## src/rtl/c432_irq_dispatch.sv

```systemverilog
// ============================================================================
// Module   : c432_irq_dispatch
// Purpose  : Filters the c432 priority encoder output, captures a 6-bit vector
//            and drives an IRQ/ACK handshake with ACK timeout and cooldown.
// Revision : 1.0 - initial release
// ============================================================================
`default_nettype none

module c432_irq_dispatch #(
    parameter int STABLE  = 2,
    parameter int TIMEOUT = 16,
    parameter int COOL    = 4
) (
    input  logic       CK,
    input  logic       RST,
    input  logic       PA,
    input  logic       PB,
    input  logic       PC,
    input  logic [3:0] CHAN,
    input  logic       ACK,
    output logic       IRQ,
    output logic [5:0] VEC,
    output logic       BUSY,
    output logic       TO,
    output logic [7:0] TO_CNT
);

    localparam logic [3:0] c_stable    = 4'(STABLE);
    localparam logic [7:0] c_tcnt_last = 8'(TIMEOUT - 1);
    localparam logic [7:0] c_ccnt_last = 8'(COOL - 1);

    typedef enum logic [1:0] {
        IDLE   = 2'd0,
        ASSERT = 2'd1,
        COOLDN = 2'd2
    } state_t;

    state_t     r_state, w_state_nxt;
    logic [3:0] r_cnt,   w_cnt_nxt;
    logic [5:0] r_prev,  w_prev_nxt;
    logic [7:0] r_tcnt,  w_tcnt_nxt;
    logic [7:0] r_ccnt,  w_ccnt_nxt;
    logic       r_irq,   w_irq_nxt;
    logic [5:0] r_vec,   w_vec_nxt;
    logic       r_to,    w_to_nxt;
    logic [7:0] r_to_cnt, w_to_cnt_nxt;

    logic [1:0] w_bus;
    logic [5:0] w_cur;
    logic [3:0] w_cnt_new;

    // Bus A outranks B outranks C, mirroring the encoder's grant order.
    always_comb begin
        if (PA)      w_bus = 2'd1;
        else if (PB) w_bus = 2'd2;
        else if (PC) w_bus = 2'd3;
        else         w_bus = 2'd0;
    end

    assign w_cur = {w_bus, CHAN};

    always_comb begin
        if (w_bus == 2'd0)
            w_cnt_new = 4'd0;
        else if (w_cur == r_prev && r_cnt != 4'd0)
            w_cnt_new = r_cnt + 4'd1;
        else
            w_cnt_new = 4'd1;
    end

    always_ff @(posedge CK or posedge RST) begin
        if (RST) begin
            r_state  <= IDLE;
            r_cnt    <= 4'd0;
            r_prev   <= 6'd0;
            r_tcnt   <= 8'd0;
            r_ccnt   <= 8'd0;
            r_irq    <= 1'b0;
            r_vec    <= 6'd0;
            r_to     <= 1'b0;
            r_to_cnt <= 8'd0;
        end else begin
            r_state  <= w_state_nxt;
            r_cnt    <= w_cnt_nxt;
            r_prev   <= w_prev_nxt;
            r_tcnt   <= w_tcnt_nxt;
            r_ccnt   <= w_ccnt_nxt;
            r_irq    <= w_irq_nxt;
            r_vec    <= w_vec_nxt;
            r_to     <= w_to_nxt;
            r_to_cnt <= w_to_cnt_nxt;
        end
    end

    always_comb begin
        w_state_nxt  = r_state;
        w_cnt_nxt    = r_cnt;
        w_prev_nxt   = r_prev;
        w_tcnt_nxt   = r_tcnt;
        w_ccnt_nxt   = r_ccnt;
        w_irq_nxt    = r_irq;
        w_vec_nxt    = r_vec;
        w_to_nxt     = 1'b0;
        w_to_cnt_nxt = r_to_cnt;

        case (r_state)
            IDLE: begin
                w_prev_nxt = w_cur;
                w_cnt_nxt  = w_cnt_new;
                if (w_cnt_new == c_stable) begin
                    w_vec_nxt   = w_cur;
                    w_irq_nxt   = 1'b1;
                    w_tcnt_nxt  = 8'd0;
                    w_cnt_nxt   = 4'd0;
                    w_state_nxt = ASSERT;
                end
            end
            ASSERT: begin
                w_tcnt_nxt = r_tcnt + 8'd1;
                // ACK takes precedence over a timeout landing on the same edge.
                if (ACK) begin
                    w_irq_nxt   = 1'b0;
                    w_ccnt_nxt  = 8'd0;
                    w_state_nxt = COOLDN;
                end else if (r_tcnt == c_tcnt_last) begin
                    w_irq_nxt   = 1'b0;
                    w_to_nxt    = 1'b1;
                    w_ccnt_nxt  = 8'd0;
                    w_state_nxt = COOLDN;
                    if (r_to_cnt != 8'hFF)
                        w_to_cnt_nxt = r_to_cnt + 8'd1;
                end
            end
            COOLDN: begin
                w_ccnt_nxt = r_ccnt + 8'd1;
                // Clearing prev forces a held request to requalify from scratch.
                if (r_ccnt == c_ccnt_last) begin
                    w_cnt_nxt   = 4'd0;
                    w_prev_nxt  = 6'd0;
                    w_state_nxt = IDLE;
                end
            end
            default: begin
                w_state_nxt = IDLE;
            end
        endcase
    end

    assign IRQ    = r_irq;
    assign VEC    = r_vec;
    assign TO     = r_to;
    assign TO_CNT = r_to_cnt;
    assign BUSY   = (r_state != IDLE);

endmodule

`default_nettype wire

```

## config.mk

```make
export PLATFORM = ihp-sg13g2
export DESIGN_NAME = c432_irq_dispatch
export DESIGN_NICKNAME = d
export VERILOG_FILES = /design/src/rtl/c432_irq_dispatch.sv
export SDC_FILE = /design/constraint.sdc
export NUM_CORES = 1
export LEC_CHECK = 0
export BUFFER_PORTS_ARGS = -buffer_cell sg13g2_buf_2
export CORE_MARGIN = 18
export CORE_UTILIZATION = 50
export CTS_CLUSTER_SIZE = 4
export DETAILED_ROUTE_END_ITERATION = 8
export GPL_ROUTABILITY_DRIVEN = 0
export PLACE_DENSITY_LB_ADDON = 0.05
export SLEW_MARGIN = 25
export SYNTH_ARGS = -nofsm -noshare
export SYNTH_HDL_FRONTEND = slang
export SYNTH_SLANG_ARGS = --single-unit
export TNS_END_PERCENT = 20
```

## constraint.sdc

```tcl
create_clock -name CK -period 1 [get_ports CK]
set_input_delay 0.1 -clock CK [delete_from_list [all_inputs] [get_ports CK]]
set_output_delay 0.1 -clock CK [all_outputs]
set_load 0.02 [all_outputs]
```

# After elaboration in Yosys (flattened, before gate mapping)
# Index checks and enable logic that the tools add are counted.
op_classes:
  addsub: 4
  eq_ne: 10
  mux: 27
  bitwise_logic: 1
  n_reduce_logical: 15
ops:
  columns: ["op", "count"]
  rows:
  - ["8-bit one-hot mux with 2 select lines", 2]
  - ["8-bit by 1-bit adder with 8-bit output (second input constant)", 3]
  - ["8-bit two-way mux", 3]
  - ["4-bit two-way mux", 4]
  - ["2-bit two-way mux", 7]
  - ["6-bit one-hot mux with 2 select lines", 1]
  - ["8-bit by 2-bit equality test with 1-bit output (second input constant)", 1]
  - ["8-bit by 4-bit equality test with 1-bit output (second input constant)", 1]
  - ["8-bit inequality test (second input constant)", 1]
  - ["4-bit one-hot mux with 2 select lines", 1]
  - ["2-bit AND reduction", 4]
  - ["2-bit nonzero test", 4]
  - ["6-bit equality test", 1]
  - ["1-bit two-way mux", 6]
  - ["6-bit two-way mux", 1]
  - ["2-bit one-hot mux with 3 select lines", 1]
  - ["3-bit AND reduction", 2]
  - ["4-bit by 1-bit adder with 4-bit output (second input constant)", 1]
  - ["4-bit by 2-bit equality test with 1-bit output (second input constant)", 1]
  - ["2-bit zero test", 2]
  - ["2-bit inequality test (second input constant)", 2]
  - ["4-bit AND reduction", 1]
  - ["4-bit nonzero test", 1]
  - ["3-bit inequality test (second input constant)", 1]
  - ["5 further kinds", 5]
totals:
  register_bits: 44
  inputBits: 10
  output_inout_bits: 17
  elab_cells: 66

# Logic depth before layout (Yosys ltp)
# Gate-level depths: netlist (run 1).
depth:
  word_depth: 10
  depth_mapped: 6

# Least setup slack after synthesis (run 1)
# OpenSTA, ideal clock, no wires.
synth_timing:
  kind: "register -> register"
  start: "reg r_tcnt[1]"
  end: "reg r_to_cnt[6] (netlist: TO_CNT[6])"
  setup_time_ps: 129
  arrival_time_ps: 1011
  t_required_ps: 871
  setup_slack_ps: -140
  stages_incl_launch_ff: 7
  path_buffers: 1
  path_cell_list: "dfrbpq_1 and4_2 and4_1 buf_8 and2_2 and4_1 a21oi_1"
synth_between:
  elab_chain_cells: 2
synth_rtl:
  columns: ["element", "line", "rtl"]
  rows:
  - ["from (decl)", "41", "logic [7:0] r_tcnt, w_tcnt_nxt;"]
  - ["from (signal assigned)", "86", "r_tcnt <= w_tcnt_nxt;"]
  - ["8-bit by 4-bit equality test with 1-bit output", "125", "end else if (r_tcnt == c_tcnt_last) begin"]
  - ["4-bit AND reduction (no line)", null, null]
  - ["to (signal assigned)", "91", "r_to_cnt <= w_to_cnt_nxt;"]
  - ["to (decl)", "46", "logic [7:0] r_to_cnt, w_to_cnt_nxt;"]
# Every way passes these cells.
# A chain may end at the register's enable or synchronous reset.

# Worst setup path in the final report (run 1)
layout_timing:
  start: "reg r_prev[3]"
  end: "reg r_vec[0] (netlist: VEC[0])"
layout_between:
  elab_chain_cells: 6
layout_rtl:
  columns: ["element", "line", "rtl"]
  rows:
  - ["from (decl)", "40", "logic [5:0] r_prev, w_prev_nxt;"]
  - ["from (signal assigned)", "85", "r_prev <= w_prev_nxt;"]
  - ["6-bit equality test", "65", "else if (w_cur == r_prev && r_cnt != 4'd0)"]
  - ["1-bit logical AND", "65", null]
  - ["4-bit two-way mux", "65", null]
  - ["4-bit two-way mux", "63", "if (w_bus == 2'd0)"]
  - ["4-bit by 2-bit equality test with 1-bit output", "110", "if (w_cnt_new == c_stable) begin"]
  - ["2-bit AND reduction (no line)", null, null]
  - ["to (signal assigned)", "89", "r_vec <= w_vec_nxt;"]
  - ["to (decl)", "44", "logic [5:0] r_vec, w_vec_nxt;"]
# Every way passes these cells.

==> results.yml, run 1 <==
clocking:
  cts_buffers: 9
  cts_tree: "done"
  cts_max_path_buffers: 2
  hold_buffers: 0
  htreeDepth: 3
  clockRootBuffer: "buf_4"
  clock_latency_ns: 0.23
  cts_sinks: 44
  path_clk_slew_ns: 0.05
synth:
  yosysWarnings: 1
  syn_nets: 248
  yosys.cell_types.count: 32
  ys.flop_type: "dfrbpq_1"
  seq_area_frac_synth: 0.522
  syn_area_um2: 4130
  ys_ff_latch: 44
  avgSynthCellArea_um2: 17.4
  synthCells: 238
drt:
  routed_wl_um: 7510
  wl_metal3_um: 3310
  drc: 0
  firstDrtPassIters: 4
  via_per_inst: 5.65
  wl_metal2_um: 4140
  wl_metal4_um: 63
  vias: 2006
  antenna_left: 0
  post_drt_wl_per_cell_um: 21.2
  drt_iter0_drc: 110
min_path:
  holdCritPathClass: "in2async"
die:
  initial_core_util: 0.527
  die_area_um2: 16100
  rows: 23
  nWellTaps: 0
  die_h_um: 127
  dieWidth_um: 127
  ios: 27
  core_area_um2: 7850
final_layout:
  seq_area_um2: 2170
  antenna_cells: 0
  num-nets-final: 361
  final_common_cell: "buf_1"
  nFillCells: 395
  area_delta_synth_final_pct: 27.0
  layout-drive-gt1-share: 0.228
  finalInstanceArea_um2: 5250
  multi_input_area_um2: 1880
  mostFrequentLayoutCells: "69 x buf_1, 37 x buf_2, 35 x dfrbpq_1"
sta:
  setup_viol: 30
  drv_fanout: 0
  worst_pin_slew_ns: 0.230
  period_share: 1.14
  worst_slack_ns: -0.141
  fmax_mhz: 876
  hold_viol: 0
  finClkSkew_ns: 0.00638
  rsz0062_at_grt: "true"
  slew-limit-headroom: 0.908
  drv_slew: 0
  layout_min_cycle_time_ns: 1.14
grt:
  grt_use_total: 0.0679
  grt_antenna_before_repair: 0
  grt_pass1_wl_um: 12100
  grt_pass1_vias: 2057
  grt_max_degree: 9
  overflow: 0
setup_path:
  slowest_delay_ns: 0.20
  r2r_end: "VEC[0]"
  cp_slowest_cell: "dfrbpq_2"
  path_max_fanout: 3
  worstPathRequired_ns: 1.12
  reg2reg_setup_slack_ns: -0.14
  worst-r2r-cell-count: 6
  r2r_start: "r_prev[3]"
  critPathKind: "reg2reg"
  crit_family: "simple AND/OR/NAND/NOR gates"
  crit_path_end_kind: "flop"
  worstPathArrival_ns: 1.26
  cp_num_buf_inv: 1
  critPathLaunch: "r_prev[3]"
  crit_top_cell: "nor3_2"
  cp_num_cells: 6
  crit_chain: "xor2_1 -> nor3_2 -> nand3_1 -> nor3_2 -> buf_2 -> mux2_1"
  endpoint: "VEC[0]"
  start_kind: "flop"
pwr:
  power_density_nw_per_um2: 1060
  leakage_uw: 0.193
  vdd_drop_max_v: 0.00830
outcome:
  violations: "negative setup slack"
  status: "finished with violations"
place:
  dp_hpwl_um: 5820
  place_area_um2: 4920
  post-place-ws_ns: -0.114
  port_buffers: 26
run:
  max_cap_viol_count: 0
per-layer routing:
metal   vias to the layer above  GRT usage  part of all wire
Metal2                      885      0.172              0.55
Metal5                        -          0                 0
Metal4                        0          0            0.0084
Metal1                     1102          -                 -
Metal3                       19      0.107              0.44
report_power, final:
group | total [µW] | internal [µW] | switching, µW
Clock | 780 | 365 | 415
Combinational | 1650 | 819 | 829
Sequential | 3120 | 2940 | 172
how the worst min path moves through the flow:
stage	from	end	slack [ns]	cells past startpoint
2_1_floorplan	CHAN[0]	r_prev[0]	0.22	2
3_3_place_gp	TO_CNT[7]	TO_CNT[7]	0.28	1
3_5_place_dp	TO_CNT[7]	TO_CNT[7]	0.29	1
4_1_cts	RST	VEC[4]	0.12	2
5_1_grt	RST	VEC[4]	0.11	2
6_report	RST	VEC[4]	0.12	2
logic make-up after synthesis:
group / Yosys count / share of synthesized area
flops: 44 / 0.522
xor+xnor: 18 / 0.0632
compound gates: 49 / 0.119
simple gates: 100 / 0.225
buf+inv: 19 / 0.0351
mux: 8 / 0.0351
flip-flops by register name (all words and copies together), names as in the netlist:
signal	cells
TO	1
r_tcnt	8
r_cnt	4
r_state	2
r_ccnt	8
IRQ	1
TO_CNT	8
r_prev	6
VEC	6
timing repair:
action / 4_1_cts / 5_1_grt
endpoints found under the setup margin: 39 / 43
resized for setup: 15 / 10
setup buffers: 2 / 1
pin swaps: 21 / 6
cell type report:
| type | instances | share of cell area |
|---|---|---|
| Clock buffer | 11 | 0.0277 |
| Timing Repair Buffer | 110 | 0.184 |
| Inverter | 11 | 0.0121 |
| Sequential cell | 44 | 0.414 |
| Multi-Input combinational cell | 175 | 0.359 |
| Clock inverter | 4 | 0.00415 |
cell usage after synthesis, types with 2 or more instances:
cell type | number | area share
buf_1 | 4 | 0.0070
and4_1 | 5 | 0.018
xor2_1 | 11 | 0.039
nor4_1 | 3 | 0.0079
nand4_1 | 5 | 0.013
nand3_1 | 15 | 0.033
xnor2_1 | 7 | 0.025
mux2_1 | 8 | 0.035
nor2b_1 | 2 | 0.0044
buf_2 | 2 | 0.0044
a21oi_1 | 13 | 0.029
nor3_1 | 4 | 0.0088
nor3_2 | 2 | 0.0079
or2_1 | 10 | 0.022
nand2b_1 | 6 | 0.013
inv_1 | 11 | 0.014
and2_1 | 7 | 0.015
o21ai_1 | 17 | 0.037
a21o_1 | 6 | 0.018
dfrbpq_1 | 44 | 0.52
nor2_1 | 17 | 0.030
a22oi_1 | 12 | 0.032
nand2_1 | 18 | 0.032
stage by stage:
stage / hold slack [ns] / TNS (ns) / cells / total power (µW) / utilization
6_report: 0.125 / -2.49 / 355 / 5540 / 0.669
5_1_grt: 0.110 / -5.67 / 355 / 5840 / 0.669
4_1_cts: 0.124 / -1.68 / 354 / 5510 / 0.663
3_5_place_dp: 0.288 / -2.35 / 337 / 4650 / 0.628
3_3_place_gp: 0.282 / -1.37 / 337 / 4610 / 0.628
2_1_floorplan: 0.225 / -0.376 / 238 / 4080 / -
(Power assumes the default switching activity.)
==> run 2: changes to the inputs <==
--- a/config.mk
+++ b/config.mk
@@ -7,7 +7,8 @@
 export LEC_CHECK = 0
 export BUFFER_PORTS_ARGS = -buffer_cell sg13g2_buf_2
 export CORE_MARGIN = 18
-export CORE_UTILIZATION = 50
+export CORE_UTILIZATION = 60
+export CTS_BUF_LIST = sg13g2_buf_4 sg13g2_buf_8 sg13g2_buf_16
 export CTS_CLUSTER_SIZE = 4
 export DETAILED_ROUTE_END_ITERATION = 8
 export GPL_ROUTABILITY_DRIVEN = 0
==> constraint.sdc (replaced) <==
create_clock -name CK -period 1.4 [get_ports CK]
set_input_delay 0.14 -clock CK [delete_from_list [all_inputs] [get_ports CK]]
set_output_delay 0.14 -clock CK [all_outputs]
set_load 0.02 [all_outputs]
==> run 2 against run 1 <==
Compared with the run above: the run now ends clean; clock skew increased by 0.0011 ns; largest power group unchanged; via count shrank 9.3%; cell area shrank 13%.
==> results.yml, run 2 (same netlist as run 1, synthesis figures left out) <==
clocking:
  cts_max_path_buffers: 2
  clock_latency_ns: 0.24
  cts_buffers: 9
  hold_buffers: 0
  path_clk_slew_ns: 0.05
  cts_setup_buffers: 0
  htreeDepth: 3
  post_cts_resized: 0
  clockRootBuffer: "buf_4"
  cts_tree: "done"
  cts_sinks: 44
final_layout:
  layout-drive-gt1-share: 0.166
  area_delta_synth_final_pct: 11.1
  seq_area_um2: 2160
  nFillCells: 307
  final_common_cell: "dfrbpq_1"
  mostFrequentLayoutCells: "44 x dfrbpq_1, 32 x buf_2, 18 x nand2_1"
  multi_input_area_um2: 1830
  num-nets-final: 297
  antenna_cells: 0
  fin_cells: 289
  final_util: 0.700
pwr:
  vdd_drop_max_v: 0.0109
  leakage_uw: 0.149
  power_uw: 3650
  power_density_nw_per_um2: 796
grt:
  grt_pass1_vias: 1868
  grt_use_total: 0.0685
  grt_antenna_before_repair: 0
  grt_max_degree: 9
  grt_pass1_wl_um: 10800
  overflow: 0
sta:
  period_share: 0.881
  slew-limit-headroom: 0.898
  worst_pin_slew_ns: 0.256
  drv_slew: 0
  hold_viol: 0
  fmax_mhz: 811
  layout_min_cycle_time_ns: 1.23
  finClkSkew_ns: 0.00748
  rsz0062_at_grt: "false"
  setup_viol: 0
  fin_tns_setup_ns: 0
  drv_fanout: 0
drt:
  post_drt_wl_per_cell_um: 22.6
  vias: 1820
  drc: 0
  via_per_inst: 6.30
  firstDrtPassIters: 4
  drt_iter0_drc: 106
  routed_wl_um: 6520
  antenna_left: 0
die:
  die_area_um2: 14200
  dieWidth_um: 119
  die_h_um: 119
  rows: 21
  ios: 27
  initial_core_util: 0.630
  nWellTaps: 0
  core_area_um2: 6550
place:
  port_buffers: 26
  dp.cells: 276
  dp_hpwl_um: 4840
min_path:
  hp-start: "CHAN[1]"
  holdCritPathClass: "in2reg"
setup_path:
  critPathLaunch: "r_tcnt[1]"
  worstPathRequired_ns: 1.52
  crit_path_end_kind: "flop"
  critPathKind: "reg2reg"
  path_max_fanout: 7
  worstPathArrival_ns: 1.35
  start_kind: "flop"
  r2r_start: "r_tcnt[1]"
run:
  max_cap_viol_count: 0
outcome:
  status: "completed"
==> run 2: cell count changes in the layout (fill, tap and decap cells not counted), sizes merged <==
cell,delta
buf,-66
==> run 2: final cells by class <==
cell class | instances | area share
sequential | 44 | 0.470
multi-input combinational | 175 | 0.399
timing repair buffer | 46 | 0.0854
clock buffer | 9 | 0.0285
inverter | 11 | 0.0130
clock inverter | 4 | 0.00474
==> run 2: routing by layer <==
layer,GRT usage,up-vias,wire (µm)
Metal1,-,967,-
Metal2,0.176,833,3610
Metal3,0.106,20,2860
Metal4,0,0,49
Metal5,0,-,0
==> run 2: per-stage QoR <==
stage,area (µm²),hold slack (ns),worst slack (ns)
final,4590,0.110,0.167
after global routing,4590,0.0965,0.0586
after CTS,4590,0.106,0.179
after detailed placement,4440,0.291,0.190
after global placement,4440,0.284,0.201
after floorplan,4130,0.265,0.260
==> run 2: path summary, 6_finish.rpt <==
path | to | cells past startpoint | slack, ns
setup / recovery | TO_CNT[6] | 5 | 0.17
hold / removal | r_prev[1] | 3 | 0.11
setup reg to reg | TO_CNT[6] | 5 | 0.17
hold reg to reg | TO_CNT[7] | 1 | 0.30
max in group asynchronous | VEC[2] | 4 | 0.76
min in group asynchronous | TO_CNT[4] | 2 | 0.25
==> run 2: where the power goes <==
group	internal (µW)	switching, µW	total (µW)
logic	408	428	836
clock network	245	285	530
registers	2090	195	2290
==> run 2: worst max-delay path, cell delays in order (launching register included) <==
cell and delay, ns:
dfrbpq_1 0.25, and4_2 0.24, and4_1 0.25, and2_2 0.16, and4_1 0.17, a21oi_1 0.06
==> run 3: changes to the inputs <==
--- a/config.mk
+++ b/config.mk
@@ -5,6 +5,7 @@
 export SDC_FILE = /design/constraint.sdc
 export NUM_CORES = 1
 export LEC_CHECK = 0
+export ABC_AREA = 1
 export BUFFER_PORTS_ARGS = -buffer_cell sg13g2_buf_2
 export CORE_MARGIN = 18
 export CORE_UTILIZATION = 60
==> run 3 against run 2 <==
Compared with the run above: critical path depth is 4 higher; die area is 4.2% lower; count of clock-buffer cells in the layout stayed put; hold slack better by 0.0049 ns; clock power is 2% lower; largest cell class unchanged; highest routed layer unchanged.
==> results.yml, run 3 <==
synth:
  avgSynthCellArea_um2: 15.4
  yosys.cell_types.count: 24
  synthCells: 252
  syn_area_um2: 3880
  ys.flop_type: "dfrbpq_1"
  ys_top_cells_by_area: "dfrbpq_1 56%, nand2_1 10%, o21ai_1 9.4%, inv_1 5.2%, xnor2_1 4.1%"
  syn_nets: 262
  synth_top_area_frac: 0.555
  yosysWarnings: 1
  ys_ff_latch: 44
  post-synth-top-count-cell: "nand2_1"
  synth_top_cell_by_area: "dfrbpq_1"
  seq_area_frac_synth: 0.555
  yosys-top-cells-count: "55 x nand2_1, 44 x dfrbpq_1, 40 x o21ai_1, 37 x inv_1, 17 x nor2_1"
clocking:
  clockRootBuffer: "buf_4"
  cts_max_path_buffers: 2
  cts_buffers: 9
  path_clk_slew_ns: 0.05
  hold_buffers: 0
  cts_tree: "done"
  cts_sinks: 44
  htreeDepth: 3
  clock_latency_ns: 0.23
drt:
  firstDrtPassIters: 4
  drc: 0
  via_per_inst: 5.56
  drt_iter0_drc: 82
  wl_metal3_um: 2570
  wl_metal2_um: 3380
  routed_wl_um: 6070
  vias: 1762
  post_drt_wl_per_cell_um: 19.1
  wl_metal4_um: 111
  antenna_left: 0
sta:
  worst_pin_slew_ns: 0.218
  fin_tns_setup_ns: 0
  hold_viol: 0
  period_share: 0.936
  rsz0062_at_grt: "true"
  fmax_mhz: 763
  drv_fanout: 0
  layout_min_cycle_time_ns: 1.31
  finClkSkew_ns: 0.00474
  setup_viol: 0
  drv_slew: 0
  slew-limit-headroom: 0.913
pwr:
  power_uw: 3460
  power_density_nw_per_um2: 767
  leakage_uw: 0.134
  vdd_drop_max_v: 0.0165
setup_path:
  crit_top_cell: "nand3_1"
  start_kind: "flop"
  worstPathArrival_ns: 1.42
  cp_slowest_cell: "dfrbpq_1"
  critPathKind: "reg2reg"
  path_max_fanout: 4
  worstPathRequired_ns: 1.51
  crit_chain: "xnor2_1 -> nand2_1 -> nor2_2 -> nand3_1 -> nor3_2 -> nand3_1 -> nand2b_2 -> buf_1 -> o21ai_1"
  slowest_delay_ns: 0.19
  crit_path_end_kind: "flop"
final_layout:
  multi_input_area_um2: 1540
  final_common_cell: "nand2_1"
  layout-drive-gt1-share: 0.192
  nFillCells: 324
  antenna_cells: 0
  mostFrequentLayoutCells: "49 x nand2_1, 43 x dfrbpq_1, 41 x inv_1"
  num-nets-final: 325
  seq_area_um2: 2160
  area_delta_synth_final_pct: 16.1
  final_util: 0.708
  fin_cells: 317
die:
  die_h_um: 116
  die_area_um2: 13600
  core_area_um2: 6360
  dieWidth_um: 116
  nWellTaps: 0
  ios: 27
  rows: 21
  initial_core_util: 0.610
grt:
  grt_pass1_wl_um: 9610
  grt_pass1_vias: 1709
  grt_use_total: 0.0630
  grt_max_degree: 9
  grt_antenna_before_repair: 0
  overflow: 0
place:
  dp_hpwl_um: 4640
  dp.cells: 299
  port_buffers: 26
outcome:
  status: "completed"
run:
  max_cap_viol_count: 0
min_path:
  holdCritPathClass: "in2reg"
==> run 3: cell count changes after synthesis, sizes merged, moves of 5 or more <==
cell and change:
a21oi -7, or2 -8, a22oi -11, a21o -5, o21ai +23, and4 -6
nand2 +39, and2 -7, xor2 -11, mux2 -8, buf -7, inv +28
==> run 3: path summary, 6_finish.rpt <==
path | startpoint | end | slack, ns | cells after the start
max | r_prev[0] | VEC[3] | 0.09 | 9
min reg2reg | r_ccnt[7] | r_ccnt[7] | 0.29 | 2
max in group asynchronous | RST | r_tcnt[1] | 0.77 | 4
max reg2reg | r_prev[0] | VEC[3] | 0.09 | 9
min in group asynchronous | RST | VEC[2] | 0.22 | 2
min | CHAN[3] | VEC[3] | 0.11 | 3
==> run 3: cell type report <==
class                           count  share of cell area
Clock buffer                        9              0.0290
Clock inverter                      4             0.00483
Inverter                           39              0.0479
Multi-Input combinational cell    168               0.341
Sequential cell                    44               0.479
Timing Repair Buffer               53              0.0982
==> run 3: timing repair <==
action                                 CTS  global route
setup buffers                            0             5
endpoints found under the hold margin    0             0
setup endpoints to repair                0            22
resized for setup                        0            14
==> run 3: metrics by stage <==
step	worst slack [ns]	cell area, µm²	hold slack, ns
6_report	0.0895	4510	0.115
3_5_place_dp	0.0609	4260	0.283
2_1_floorplan	0.0969	3880	0.264
3_3_place_gp	0.0727	4260	0.278
5_1_grt	-0.0488	4510	0.115
4_1_cts	0.0667	4420	0.116
==> run 3: power by group <==
part / total (µW) / internal [µW] / switching (µW)
sequential: 2230 / 2090 / 138
clock: 521 / 245 / 276
combinational: 705 / 285 / 420
total: 3460 / 2620 / 835
==> run 3: worst max-delay path: cells and delay by family (launching register included) <==
family,cells,cell delay (ns)
and+or+nand+nor,6,0.70
buffers and inverters,1,0.13
xor gates and xnor gates,1,0.09
DFF,1,0.19
AOI/OAI and AO/OA,1,0.08
==> run 3: kinds of logic (layout without fill, tap and decap cells) <==
kind of cell / after synthesis / after routing / synth area share
flops: 44 / 44 / 0.555
xor+xnor: 11 / 11 / 0.0411
buf+inv: 40 / 105 / 0.0594
compound gates: 48 / 48 / 0.114
simple gates: 109 / 109 / 0.230
==> run 3: layer usage <==
layer | track usage | share of wire
Metal2 | 0.161 | 0.56
Metal3 | 0.0991 | 0.42
Metal4 | 0 | 0.018
Metal5 | 0 | 0
